**config.mk**
```make
export PLATFORM = asap7
export DESIGN_NAME = reg_wb_queue_flat
export DESIGN_NICKNAME = d
export VERILOG_FILES = /design/src/rtl/reg_wb_queue_if.sv /design/src/rtl/reg_wb_queue.sv /design/src/flat_wrapper.sv
export SDC_FILE = /design/constraint.sdc
export NUM_CORES = 1
export LEC_CHECK = 0
export BUFFER_PORTS_ARGS = -buffer_cell BUFx2_ASAP7_75t_R
export CORE_ASPECT_RATIO = 1.1
export CORE_MARGIN = 1.2
export CORE_UTILIZATION = 45
export CORNER = BC
export CTS_CLUSTER_DIAMETER = 25
export DETAILED_ROUTE_END_ITERATION = 10
export PLACE_DENSITY = 0.78
export SETUP_SLACK_MARGIN = 50.0
export SYNTH_ARGS = -nofsm -noshare
export SYNTH_HDL_FRONTEND = slang
export SYNTH_SLANG_ARGS = --single-unit
```
**constraint.sdc**
```tcl
# times in ps, capacitances in fF
create_clock -name CLK -period 230 [get_ports CLK]
set_input_delay 23 -clock CLK [delete_from_list [all_inputs] [get_ports CLK]]
set_output_delay 23 -clock CLK [all_outputs]
set_load 10 [all_outputs]
```
**src/rtl/reg_wb_queue_if.sv**
```systemverilog
// Write-back queue bus: ALU/load write requests, register-file write port
// and forwarding lookup. master = pipeline side, slave = queue side.
interface reg_wb_queue_if;
  logic        ex_valid;
  logic [1:0]  ex_spec;
  logic [2:0]  ex_dest;
  logic [15:0] ex_data;

  logic        mem_valid;
  logic [1:0]  mem_spec;
  logic [2:0]  mem_dest;
  logic [15:0] mem_data;

  logic        wb_ready;

  logic        regWrite;
  logic [1:0]  writeSpecReg;
  logic [2:0]  R3;
  logic [15:0] inData3;

  logic [1:0]  fwd_spec;
  logic [2:0]  fwd_idx;
  logic        fwd_hit;
  logic [15:0] fwd_data;

  modport master (
    output ex_valid, ex_spec, ex_dest, ex_data,
    output mem_valid, mem_spec, mem_dest, mem_data,
    output fwd_spec, fwd_idx,
    input  wb_ready,
    input  regWrite, writeSpecReg, R3, inData3,
    input  fwd_hit, fwd_data
  );

  modport slave (
    input  ex_valid, ex_spec, ex_dest, ex_data,
    input  mem_valid, mem_spec, mem_dest, mem_data,
    input  fwd_spec, fwd_idx,
    output wb_ready,
    output regWrite, writeSpecReg, R3, inData3,
    output fwd_hit, fwd_data
  );
endinterface

```
**src/rtl/reg_wb_queue.sv**
```systemverilog
// Register write-back queue: merges ALU (ex) and load (mem) results into one
// register-file write per cycle, with an optional forwarding lookup.
// Ports: CLK, RST_N (async, active-low), bus (reg_wb_queue_if.slave):
//   ex_*/mem_* requests in, wb_ready out, regWrite/writeSpecReg/R3/inData3
//   write port out, fwd_spec/fwd_idx key in, fwd_hit/fwd_data out.
// Option: define REG_WB_QUEUE_FWD_EN to build the forwarding lookup.
module reg_wb_queue #(
  parameter int DEPTH = 4
) (
  input  logic         CLK,
  input  logic         RST_N,
  reg_wb_queue_if.slave bus
);
  localparam int AW = $clog2(DEPTH);
  localparam int CW = AW + 1;

  typedef struct packed {
    logic [1:0]  spec;
    logic [2:0]  dest;
    logic [15:0] data;
  } wb_ent_t;

  wb_ent_t       r_q [DEPTH];
  logic [AW-1:0] r_head;
  logic [AW-1:0] r_tail;
  logic [CW-1:0] r_count;
  logic          r_wr;
  wb_ent_t       r_out;

  logic          w_ready;
  logic          w_acc_mem;
  logic          w_acc_ex;
  logic          w_pop;
  logic [CW-1:0] w_n_acc;
  logic [AW-1:0] w_ex_slot;
  wb_ent_t       w_mem_ent;
  wb_ent_t       w_ex_ent;

  // Two free slots guarantee a dual accept never overflows.
  assign w_ready   = (r_count <= CW'(DEPTH - 2));
  assign w_acc_mem = bus.mem_valid & w_ready;
  assign w_acc_ex  = bus.ex_valid & w_ready;
  assign w_pop     = (r_count != '0);
  assign w_n_acc   = CW'(w_acc_mem) + CW'(w_acc_ex);

  // mem is the older instruction, so it takes the first free slot.
  assign w_ex_slot = w_acc_mem ? r_tail + AW'(1) : r_tail;

  assign w_mem_ent = '{
    spec: bus.mem_spec,
    dest: bus.mem_dest,
    data: bus.mem_data
  };
  assign w_ex_ent = '{
    spec: bus.ex_spec,
    dest: bus.ex_dest,
    data: bus.ex_data
  };

  always_ff @(posedge CLK) begin
    if (w_acc_mem) r_q[r_tail] <= w_mem_ent;
    if (w_acc_ex) r_q[w_ex_slot] <= w_ex_ent;
  end

  always_ff @(posedge CLK or negedge RST_N) begin
    if (!RST_N) begin
      r_head  <= '0;
      r_tail  <= '0;
      r_count <= '0;
    end else begin
      r_head  <= r_head + AW'(w_pop);
      r_tail  <= r_tail + AW'(w_n_acc);
      r_count <= r_count + w_n_acc - CW'(w_pop);
    end
  end

  // Output register; fields hold when nothing is popped.
  always_ff @(posedge CLK or negedge RST_N) begin
    if (!RST_N) begin
      r_wr  <= 1'b0;
      r_out <= '0;
    end else begin
      r_wr <= w_pop;
      if (w_pop) r_out <= r_q[r_head];
    end
  end

  assign bus.wb_ready     = w_ready;
  assign bus.regWrite     = r_wr;
  assign bus.writeSpecReg = r_out.spec;
  assign bus.R3           = r_out.dest;
  assign bus.inData3      = r_out.data;

`ifdef REG_WB_QUEUE_FWD_EN
  logic        w_hit;
  logic [15:0] w_fdata;

  // Dest only distinguishes general registers; SP/IH/T are single.
  function automatic logic f_match(
    input wb_ent_t    e,
    input logic [1:0] k_spec,
    input logic [2:0] k_idx
  );
    return (e.spec == k_spec) &&
           ((k_spec != 2'b00) || (e.dest == k_idx));
  endfunction

  // Scan oldest to newest so the newest match overwrites older ones;
  // the output register is older than anything still queued.
  always_comb begin
    w_hit   = 1'b0;
    w_fdata = '0;
    if (r_wr && f_match(r_out, bus.fwd_spec, bus.fwd_idx)) begin
      w_hit   = 1'b1;
      w_fdata = r_out.data;
    end
    for (int i = 0; i < DEPTH; i++) begin
      if ((CW'(i) < r_count) &&
          f_match(r_q[r_head + AW'(i)], bus.fwd_spec, bus.fwd_idx)) begin
        w_hit   = 1'b1;
        w_fdata = r_q[r_head + AW'(i)].data;
      end
    end
  end

  assign bus.fwd_hit  = w_hit;
  assign bus.fwd_data = w_fdata;
`else
  logic w_unused_fwd;
  assign w_unused_fwd = ^{bus.fwd_spec, bus.fwd_idx};
  assign bus.fwd_hit  = 1'b0;
  assign bus.fwd_data = '0;
`endif
endmodule

```
**src/flat_wrapper.sv**
```systemverilog
// flat-port wrapper written by rule: the top's interface ports become plain ports
module reg_wb_queue_flat 
#(
  parameter int DEPTH = 4
)
  (CLK, RST_N, bus_ex_valid, bus_ex_spec, bus_ex_dest, bus_ex_data, bus_mem_valid, bus_mem_spec, bus_mem_dest, bus_mem_data, bus_fwd_spec, bus_fwd_idx, bus_wb_ready, bus_regWrite, bus_writeSpecReg, bus_R3, bus_inData3, bus_fwd_hit, bus_fwd_data);
  reg_wb_queue_if bus_i ();
  input  logic CLK;
  input  logic RST_N;
  input wire logic [$bits(bus_i.ex_valid)-1:0] bus_ex_valid;
  input wire logic [$bits(bus_i.ex_spec)-1:0] bus_ex_spec;
  input wire logic [$bits(bus_i.ex_dest)-1:0] bus_ex_dest;
  input wire logic [$bits(bus_i.ex_data)-1:0] bus_ex_data;
  input wire logic [$bits(bus_i.mem_valid)-1:0] bus_mem_valid;
  input wire logic [$bits(bus_i.mem_spec)-1:0] bus_mem_spec;
  input wire logic [$bits(bus_i.mem_dest)-1:0] bus_mem_dest;
  input wire logic [$bits(bus_i.mem_data)-1:0] bus_mem_data;
  input wire logic [$bits(bus_i.fwd_spec)-1:0] bus_fwd_spec;
  input wire logic [$bits(bus_i.fwd_idx)-1:0] bus_fwd_idx;
  output wire logic [$bits(bus_i.wb_ready)-1:0] bus_wb_ready;
  output wire logic [$bits(bus_i.regWrite)-1:0] bus_regWrite;
  output wire logic [$bits(bus_i.writeSpecReg)-1:0] bus_writeSpecReg;
  output wire logic [$bits(bus_i.R3)-1:0] bus_R3;
  output wire logic [$bits(bus_i.inData3)-1:0] bus_inData3;
  output wire logic [$bits(bus_i.fwd_hit)-1:0] bus_fwd_hit;
  output wire logic [$bits(bus_i.fwd_data)-1:0] bus_fwd_data;
  assign bus_i.ex_valid = bus_ex_valid;
  assign bus_i.ex_spec = bus_ex_spec;
  assign bus_i.ex_dest = bus_ex_dest;
  assign bus_i.ex_data = bus_ex_data;
  assign bus_i.mem_valid = bus_mem_valid;
  assign bus_i.mem_spec = bus_mem_spec;
  assign bus_i.mem_dest = bus_mem_dest;
  assign bus_i.mem_data = bus_mem_data;
  assign bus_i.fwd_spec = bus_fwd_spec;
  assign bus_i.fwd_idx = bus_fwd_idx;
  assign bus_wb_ready = bus_i.wb_ready;
  assign bus_regWrite = bus_i.regWrite;
  assign bus_writeSpecReg = bus_i.writeSpecReg;
  assign bus_R3 = bus_i.R3;
  assign bus_inData3 = bus_i.inData3;
  assign bus_fwd_hit = bus_i.fwd_hit;
  assign bus_fwd_data = bus_i.fwd_data;
  reg_wb_queue #(.DEPTH(DEPTH)) u_core (.CLK(CLK), .RST_N(RST_N), .bus(bus_i));
endmodule
```
== After elaboration in Yosys (flattened, before gate mapping) ==
Memories as Yosys holds them, arrays and structs flattened. A register that Yosys moved wholly into a read port is not among the register bits.
Cells that the tools add are included.
Widths: inputs -> output; s select.
Word-level totals
  register bits after elaboration: 8
  memory bits (writable): 84
  memories kept: 1
Cells by class
  add/subtract/negate cells: 6
  $lt $le $gt $ge: 1
  muxes and demuxes: 5
  bitwise gates (word level): 2
  reductions and logical operators: 2
Memories
  u_core.r_q: words 4, width 21, read ports 1, clocked after Yosys merged registers in 1, wr ports 2, RTL line reg_wb_queue.sv:23  | wb_ent_t r_q [DEPTH];
Operator list (number)
  $mux 1: 4
  $add 3x3->3: 1
  $le 3x2->1 const B: 1
  $reduce_bool 3->1: 1
  $sub 3x1->3: 1
  $add 1x1->2: 1
  $add 2x1->2: 1
  $add 2x1->2 const B: 1
  $add 2x2->2: 1
  $and 1x1->1: 2
  $mux 2: 1
  $logic_not 1->1: 1

== Longest topological paths before layout ==
Gate-level depths: netlist of run 1.
  word-level depth: 5
  gate-level depth with buffers: 8

== Worst setup path before layout of run 1 ==
Ideal clock, no wire load.
  kind: register to register
  start point: register u_core.r_count[2]
  end point: memory u_core.r_q[2][0] (netlist name)
  setup time: 15.4 ps
  arrival time: 188.0 ps
  required time: 214.6 ps
  setup slack: 26.7 ps
  cell stages (with the launch flop): 9
  period minus slack after synthesis: 203.3 ps
  path through: DFFASRHQNx1 BUFx6f OAI21x1 INVx3 BUFx6f AND4x2 BUFx2 AND2x2 AO221x1
RTL lines
  start, declared: RTL line reg_wb_queue.sv:26  | logic [CW-1:0] r_count;
  start signal, assigned: RTL line reg_wb_queue.sv:73  | r_count <= r_count + w_n_acc - CW'(w_pop);
  end, declared: RTL line reg_wb_queue.sv:23

==> results.sh, run 1 <==
export IMPL_final_layout_size_suffix_gt1_frac=0.434
export IMPL_synth_area_sq_um=87.5
export IMPL_diodes=0
export IMPL_area_growth_pct=22.5
export IMPL_die_w_microns=15.7
export IMPL_synth_cell_types=28
export IMPL_synth_main_ff_cell="DFFHQNx1"
export IMPL_slowest_stage="DFFASRHQNx1"
export IMPL_slew_headroom=0.682
export IMPL_io_buffers=68
export IMPL_clkLatencyLatePin_ps=61
export IMPL_rows=53
export IMPL_via_count=7085
export IMPL_synth_warnings=1
export IMPL_cp_start_kind="register"
export IMPL_fin_nets=915
export IMPL_cts_tree="built"
export IMPL_ys_seq_elements=113
export IMPL_max_vdd_ir_drop_mv=11.8
export IMPL_die_y_microns=17.0
export IMPL_rsz0062_at_grt="yes"
export IMPL_clock_skew_ps=4.29
export IMPL_finalWeightedCongestion=0.554
export IMPL_synthCells=698
export IMPL_finalWirelength_microns=2110
export IMPL_die_area_sq_um=267
export IMPL_cap_viol_max_count=0
export IMPL_final_area_sq_um=107
export IMPL_tightestPinTransition_ps=102
export IMPL_drtPass1Iterations=4
export IMPL_p_per_area_nw_per_um2=48400
export IMPL_critical_path_required_ps=284
export IMPL_slowest_delay_ps=52
export IMPL_grt_max_degree=51
export IMPL_clockRootBuffer="BUFx4"
export IMPL_yosysSeqAreaShare=0.405
export IMPL_grt_pass1_wl_microns=3130
export IMPL_drtIter0Drc=169
export IMPL_place_area_sq_um=93.6
export IMPL_use_m4=0.0231
export IMPL_drc=0
export IMPL_post_drt_wl_per_cell_microns=2.15
export IMPL_outcome="complete, no violations"
export IMPL_worst_setup_path_end_kind="register"
export IMPL_worstPathMaxFanout=10
export IMPL_crit_chain="XNOR2x2 > BUFx4 > AND3x1 > OR5x1 > OA21x2"
export IMPL_viasPerCell=7.21
export IMPL_r2r_setup_slack_ps=40
export IMPL_hold_path_class="in -> reg"
export IMPL_drv_slew=0
export IMPL_p_leak_nw=61.3
export IMPL_final_hold_viol_count=0
export IMPL_fin_crit_ps=190
export IMPL_postSynthAreaPerCell_sq_um=0.125
export IMPL_grt_pass1_vias=6160
export IMPL_finalCritPeriodShare=0.828
export IMPL_start_util=0.462
export IMPL_worstSetupPathType="reg -> reg"
export IMPL_hpwl_microns=1240
export IMPL_grtUsagem3=0.193
export IMPL_ctsHtreeMaxLevel=4
export IMPL_io_pins=91
export IMPL_grtUsageTotal=0.0922
export IMPL_ant_nets=0
export IMPL_grtUsagem2=0.205
export IMPL_clock_path_buffers=2
export IMPL_fp_coreArea_sq_um=189
export IMPL_cts_buffers=17
export IMPL_grt_ovfl_total=0
export IMPL_cp_arrival_ps=245
export IMPL_tns_ps=0
export IMPL_fmax_mhz=5250
export IMPL_busiest_layer="M2"
export IMPL_setup_viol=0
export IMPL_ys_async_sr_fraction=0.257
export IMPL_clock_sinks=113
export IMPL_path_clk_slew_ps=12
state kept, by name, summed over array words and instances (netlist names):
name	count
u_core.r_head	2
u_core.bus.inData3	16
u_core.bus.regWrite	1
u_core.r_tail	2
u_core.bus.R3	3
u_core.r_q	84
u_core.r_count	3
u_core.bus.writeSpecReg	2
placed cells by master, fill, tap and decap left out, types with 3 or more instances in the layout:
master and n:
BUFx12f 3, INVx1 132, BUFx3 21, INVx3 6
NAND2x1 42, AND2x2 43, AOI21x1 22, DFFASRHQNx1 29
BUFx2 135, BUFx6f 22, XNOR2x2 4, BUFx4f 4
BUFx4 3, OA211x2 43, INVx4 3, OA21x2 64
DFFHQNx1 84, TIEHIx1 29, BUFx10 16, OR3x1 21
OAI21x1 3, TIELOx1 17, AO221x1 42, AND3x1 23
OR5x1 42
metal layers:
| layer | share of wire | wire length, microns |
|---|---|---|
| M2 | 0.35 | 738 |
| M5 | 0.035 | 74 |
| M7 | 0 | 0 |
| M4 | 0.12 | 247 |
| M3 | 0.50 | 1050 |
| M6 | 0 | 0 |
repair_timing:
| item | CTS | global route |
|---|---|---|
| setup buffers | 9 | 5 |
| hold buffers | 66 | 0 |
| hold endpoints to repair | 71 | 0 |
| setup endpoints to repair | 86 | 108 |
| resized for setup | 31 | 30 |
| pin swaps | 8 | 29 |
| gates cloned | 6 | 5 |
kinds of logic after synthesis:
group                    Yosys count  synth area share
adder cells (fa/ha/maj)            3           0.00450
other                              2          0.000999
flip-flops                       113             0.405
AND/OR/NAND/NOR                  181             0.197
buffers and inverters            214             0.140
AO/OA/AOI/OAI                    180             0.243
XOR/XNOR                           5           0.00916
power breakdown:
group | internal [mW] | switching [mW] | total, mW
clock network | 0.519 | 0.327 | 0.845
logic | 1.30 | 1.43 | 2.73
registers | 1.43 | 0.180 | 1.61
total | 3.25 | 1.94 | 5.19
metrics by stage:
stage	setup WS [ps]	utilization	total power [mW]	hold WS, ps	instances
after floorplan	28.6	-	3.89	6.10	742
after global placement	28.4	0.494	4.10	39.7	860
after detailed placement	24.8	0.494	4.12	40.2	860
after CTS	46.8	0.557	5.09	0.983	973
after global routing	37.2	0.566	5.33	2.00	983
final	39.5	0.566	5.19	2.61	983
worst paths after layout:
path / startpoint / endpoint / cells after the start
max in group asynchronous: RST_N / u_core.bus.R3[0] / 4
min in group asynchronous: RST_N / u_core.bus.inData3[2] / 4
worst max register to register: u_core.r_tail[0] / u_core.r_q[1][10] / 5
worst max-delay path: u_core.r_tail[0] / u_core.r_q[1][10] / 5
worst min register to register: u_core.r_q[3][11] / u_core.r_q[3][11] / 2
worst min-delay path: bus_mem_data[11] / u_core.r_q[0][11] / 4
cell usage after synthesis (3+ instances only):
cell type    instances  share of area
DFFHQNx1            84           0.28
AO221x1             42          0.070
INVx1              133          0.066
BUFx2               72          0.060
AOI21x1             22          0.029
XNOR2x2              4         0.0073
OR3x1               21          0.021
OA21x2              64          0.075
AND3x1              25          0.025
NAND2x1             42          0.042
AO21x1               4         0.0040
OR5x1               42          0.056
BUFx6f               7          0.012
MAJx2                3         0.0045
OA211x2             43          0.057
OAI21x1              3         0.0040
DFFASRHQNx1         29           0.13
AND2x2              43          0.043
final cells by class:
cell class / instances / area, sq um
Fill cell: 932 / 82.1
Multi-Input combinational cell: 369 / 39.9
Sequential cell: 113 / 35.5
Timing Repair Buffer: 182 / 15.9
Inverter: 134 / 5.90
Clock buffer: 24 / 4.26
Tap cell: 106 / 3.09
Tie cell: 46 / 2.01
Clock inverter: 8 / 0.642
Timing Repair inverter: 1 / 0.0875
worst max-delay path: cells and delay by family, from the launching register on:
kind	cells	cell delay [ps]
buf+inv	1	30
simple gates	2	51
xor+xnor	1	36
flops	1	52
compound gates	1	15
No activity file was read; power rests on OpenSTA's default activity.
==> run 2, diff against run 1 <==
Settings changed: PLACE_DENSITY 0.78 to 0.81.
Clock period 230 ps to 170 ps, I/O delays scaled along.
==> results.sh, run 2 (same netlist as run 1, synthesis figures left out) <==
export IMPL_clock_skew_ps=4.36
export IMPL_slowest_delay_ps=46
export IMPL_clock_sinks=113
export IMPL_seq_area_sq_um=35.5
export IMPL_grtUsageTotal=0.101
export IMPL_cts_tree="built"
export IMPL_io_pins=91
export IMPL_viasPerCell=7.04
export IMPL_violations="negative setup slack"
export IMPL_die_area_sq_um=267
export IMPL_top_register="u_core.r_q"
export IMPL_ant_nets=0
export IMPL_layout_commonest_cell="BUFx2"
export IMPL_crit_chain="BUFx3 > OA211x2 > BUFx6f > AND3x1 > OR5x1 > OA21x2"
export IMPL_finalCritPeriodShare=1.15
export IMPL_ctsHtreeMaxLevel=4
export IMPL_outcome="complete, but fails checks"
export IMPL_path_clk_slew_ps=11
export IMPL_worstSetupPathType="reg -> reg"
export IMPL_final_layout_size_suffix_gt1_frac=0.503
export IMPL_hold_worst_slack_ps=0.823
export IMPL_setup_viol=107
export IMPL_cts_buffers=17
export IMPL_finalWirelength_microns=2230
export IMPL_pre_cts_ws_ps=-13.2
export IMPL_worstPathMaxFanout=12
export IMPL_slowest_stage="DFFASRHQNx1"
export IMPL_max_vdd_ir_drop_mv=15.2
export IMPL_setup_ws_ps=-25.7
export IMPL_critical_path_required_ps=225
export IMPL_timing_critical_path_buf_inv=2
export IMPL_rsz0062_at_grt="yes"
export IMPL_fin_nets=1006
export IMPL_final_cell_mix="BUFx2, INVx1, DFFHQNx1, BUFx6f, OA21x2"
export IMPL_fmax_mhz=5110
export IMPL_grt_ovfl_total=0
export IMPL_grt_max_degree=44
export IMPL_die_y_microns=17.0
export IMPL_layout_cells_non_filler=1074
export IMPL_grt_pass1_wl_microns=3420
export IMPL_cap_viol_max_count=0
export IMPL_start_util=0.462
export IMPL_cp_top_family="simple AND/OR/NAND/NOR gates"
export IMPL_p_leak_nw=72.4
export IMPL_p_per_area_nw_per_um2=64700
export IMPL_largest_register_ffs=84
export IMPL_worst_setup_path_end_kind="register"
export IMPL_fin_crit_ps=196
export IMPL_io_buffers=68
export IMPL_multi_input_area_sq_um=40.6
export IMPL_via_count=7559
export IMPL_fp_coreArea_sq_um=189
export IMPL_final_hold_viol_count=0
export IMPL_drv_slew=0
export IMPL_clkLatencyLatePin_ps=61
export IMPL_tightestPinTransition_ps=102
export IMPL_rows=53
export IMPL_tns_ps=-1838
export IMPL_drc=0
export IMPL_cp_arrival_ps=251
export IMPL_hold_path_class="in -> async"
export IMPL_drtPass1Iterations=4
export IMPL_finalWeightedCongestion=0.581
export IMPL_dp_cells=890
export IMPL_fillerInstances=847
export IMPL_diodes=0
export IMPL_drtIter0Drc=246
export IMPL_area_growth_pct=35.6
export IMPL_hpwl_microns=1370
export IMPL_cp_start_kind="register"
export IMPL_post_drt_wl_per_cell_microns=2.08
export IMPL_slew_headroom=0.681
export IMPL_grt_pass1_vias=7066
export IMPL_clock_path_buffers=2
export IMPL_die_w_microns=15.7
export IMPL_clockRootBuffer="BUFx4"
[run 2: changes by cell type in the layout (fill, tap and decap cells not counted), sizes merged]
cell	previous run	this run
BUF	206	296
INV	143	144
[run 2: what timing repair did]
action,4_1_cts,5_1_grt
gates cloned,5,1
endpoints found under the hold margin,72,6
hold buffers,95,5
setup buffers,30,16
setup endpoints to repair,134,136
pin swaps,4,13
gates resized for setup,116,25
[run 2: metal layers]
metal	vias to the layer above	track usage	wire [microns]
M1	2855	-	-
M4	109	0.0247	301
M5	4	0.0329	94
M3	671	0.224	1140
M7	-	0	2
M2	3918	0.206	696
M6	2	0	0
[run 2: worst reg2reg max path: stages, from the launching register on]
cell and delay [ps]:
DFFASRHQNx1 46, BUFx3 18, OA211x2 36, BUFx6f 21, AND3x1 21, OR5x1 33, OA21x2 14
[run 2: where the power goes]
part | internal (mW) | switching (mW) | leakage (nW)
clock network | 0.742 | 0.468 | 4.76
logic | 2.22 | 2.06 | 51.5
registers | 1.94 | 0.259 | 16.2
total | 4.90 | 2.79 | 72.4
[run 2: path summary, 6_finish.rpt]
kind | from | end | slack, ps | cells after the start
setup reg to reg | u_core.r_count[2] | u_core.r_q[3][15] | -26 | 6
hold / removal | RST_N | u_core.r_tail[1] | 0.8 | 4
hold reg to reg | u_core.r_q[3][7] | u_core.r_q[3][7] | 47 | 2
max in group asynchronous | RST_N | u_core.bus.inData3[12] | 139 | 4
setup / recovery | u_core.r_count[2] | u_core.r_q[3][15] | -26 | 6
min in group CLK | bus_mem_data[9] | u_core.r_q[2][9] | 1 | 4
[run 2: stage by stage]
step | instance area [sq um] | power (mW) | utilization
after floorplan | 91.1 | 5.36 | -
after global placement | 97.5 | 5.79 | 0.515
after detailed placement | 97.5 | 5.83 | 0.515
after CTS | 116 | 7.50 | 0.612
after global routing | 119 | 7.89 | 0.627
final | 119 | 7.69 | 0.627
[run 2: layout make-up]
type / instances / area share
flip-flops and latches: 113 / 0.299
clock inverters: 10 / 0.00749
clock buffers: 22 / 0.0363
multi-input cells: 369 / 0.342
inverters: 134 / 0.0518
repair buffers: 274 / 0.221
tie cells: 46 / 0.0169
well taps: 106 / 0.0260
==> run 3, diff against run 2 <==
Settings changed: SKIP_LAST_GASP set to 1.
==> results.sh, run 3 (same netlist as run 1, synthesis figures left out) <==
export IMPL_outcome="complete, but fails checks"
export IMPL_violations="negative setup slack"
export IMPL_fin_crit_ps=195
export IMPL_clkLatencyLatePin_ps=61
export IMPL_final_hold_viol_count=0
export IMPL_cap_viol_max_count=0
export IMPL_layout_cells_non_filler=1075
export IMPL_top_register="u_core.r_q"
export IMPL_fillerInstances=850
export IMPL_die_area_sq_um=267
export IMPL_cp_start_kind="register"
export IMPL_grt_max_degree=44
export IMPL_finalWirelength_microns=2250
export IMPL_rsz0062_at_grt="yes"
export IMPL_fmax_mhz=5130
export IMPL_seq_area_sq_um=35.5
export IMPL_worstSetupPathType="reg -> reg"
export IMPL_slowest_delay_ps=46
export IMPL_p_per_area_nw_per_um2=64600
export IMPL_hold_worst_slack_ps=1.41
export IMPL_drc=0
export IMPL_tightestPinTransition_ps=102
export IMPL_worst_setup_path_end_kind="register"
export IMPL_dp_cells=890
export IMPL_setup_viol=107
export IMPL_final_cell_mix="BUFx2, INVx1, DFFHQNx1, OA21x2, BUFx6f"
export IMPL_rows=53
export IMPL_area_growth_pct=36.0
export IMPL_cpMostUsedCell="BUFx6f"
export IMPL_grt_pass1_wl_microns=3420
export IMPL_final_layout_size_suffix_gt1_frac=0.504
export IMPL_slew_headroom=0.682
export IMPL_cp_arrival_ps=246
export IMPL_hold_path_class="in -> reg"
export IMPL_cts_buffers=17
export IMPL_clockRootBuffer="BUFx4"
export IMPL_hpwl_microns=1370
export IMPL_max_vdd_ir_drop_mv=15.2
export IMPL_viasPerCell=7.04
export IMPL_fin_nets=1007
export IMPL_grt_pass1_vias=7073
export IMPL_io_buffers=68
export IMPL_drtPass1Iterations=5
export IMPL_critical_path_required_ps=221
export IMPL_ant_nets=0
export IMPL_clock_path_buffers=2
export IMPL_cp_top_family="buffers and inverters"
export IMPL_crit_chain="OAI21x1 > INVx3 > BUFx6f > AND4x2 > BUFx6f > BUFx12f > AND2x4 > AO221x1"
export IMPL_finalWeightedCongestion=0.581
export IMPL_io_pins=91
export IMPL_timing_critical_path_buf_inv=4
export IMPL_slowest_stage="DFFASRHQNx1"
export IMPL_clock_sinks=113
export IMPL_die_w_microns=15.7
export IMPL_largest_register_ffs=84
export IMPL_grt_ovfl_total=0
export IMPL_grtUsageTotal=0.101
export IMPL_p_leak_nw=72.9
export IMPL_post_drt_wl_per_cell_microns=2.09
export IMPL_layout_commonest_cell="BUFx2"
export IMPL_multi_input_area_sq_um=40.7
export IMPL_setup_ws_ps=-25.0
export IMPL_clock_skew_ps=4.37
export IMPL_cts_tree="built"
export IMPL_drtIter0Drc=244
export IMPL_fp_coreArea_sq_um=189
export IMPL_finalCritPeriodShare=1.15
export IMPL_drv_slew=0
export IMPL_worstPathMaxFanout=8
export IMPL_diodes=0
export IMPL_die_y_microns=17.0
export IMPL_ctsHtreeMaxLevel=4
export IMPL_path_clk_slew_ps=11
export IMPL_via_count=7570
export IMPL_start_util=0.462
[run 3: worst register-to-register path, stage by stage (launching register included)]
cell and delay (ps):
DFFASRHQNx1 46, OAI21x1 17, INVx3 14, BUFx6f 15, AND4x2 27, BUFx6f 17
BUFx12f 17, AND2x4 17, AO221x1 14
[run 3: what timing repair did]
item,in CTS,in global routing
gates cloned,5,2
hold endpoints to repair,72,6
setup buffers,30,16
setup endpoints to repair,134,136
pin swaps,3,15
gates resized for setup,113,32
hold buffers,95,5
[run 3: worst paths after layout]
path                       cells after the start                      to               from  slack (ps)
max reg2reg                                    8       u_core.r_q[0][12]  u_core.r_count[2]         -25
min in group asynchronous                      4        u_core.r_tail[1]              RST_N           2
min reg2reg                                    2        u_core.r_q[3][7]   u_core.r_q[3][7]          47
max in group asynchronous                      4  u_core.bus.inData3[12]              RST_N         139
max                                            8       u_core.r_q[0][12]  u_core.r_count[2]         -25
min                                            4        u_core.r_q[2][6]    bus_mem_data[6]           1
[run 3: stage by stage]
step	area [sq um]	total power [mW]	util	worst slack [ps]	setup TNS [ps]
after floorplan	91.1	5.36	-	-31.4	-1613
after global placement	97.5	5.79	0.515	-9.88	-592
after detailed placement	97.5	5.83	0.515	-13.2	-797
after CTS	116	7.49	0.611	-18.7	-1273
after global routing	119	7.91	0.629	-27.5	-2237
final	119	7.70	0.629	-25.0	-2011
[run 3: power breakdown]
part           leakage, nW  total, mW  switching (mW)  internal (mW)
sequential            16.2       2.20           0.258           1.94
clock                 4.76       1.21           0.467          0.742
combinational         52.0       4.29            2.06           2.23
total                 72.9       7.70            2.79           4.91
[run 3: area by class of cell]
| class | count | area share |
|---|---|---|
| Multi-Input combinational cell | 369 | 0.342 |
| Sequential cell | 113 | 0.298 |
| Tie cell | 46 | 0.0169 |
| Timing Repair Buffer | 275 | 0.222 |
| Inverter | 134 | 0.0517 |
| Tap cell | 106 | 0.0260 |
| Clock buffer | 22 | 0.0362 |
| Clock inverter | 10 | 0.00747 |
[run 3: per-layer routing]
layer	up-vias	global-route usage	wire length (microns)
M7	-	0	6
M6	4	0	0
M5	6	0.0329	107
M4	123	0.0238	308
M3	669	0.223	1140
M2	3911	0.207	693
M1	2857	-	-
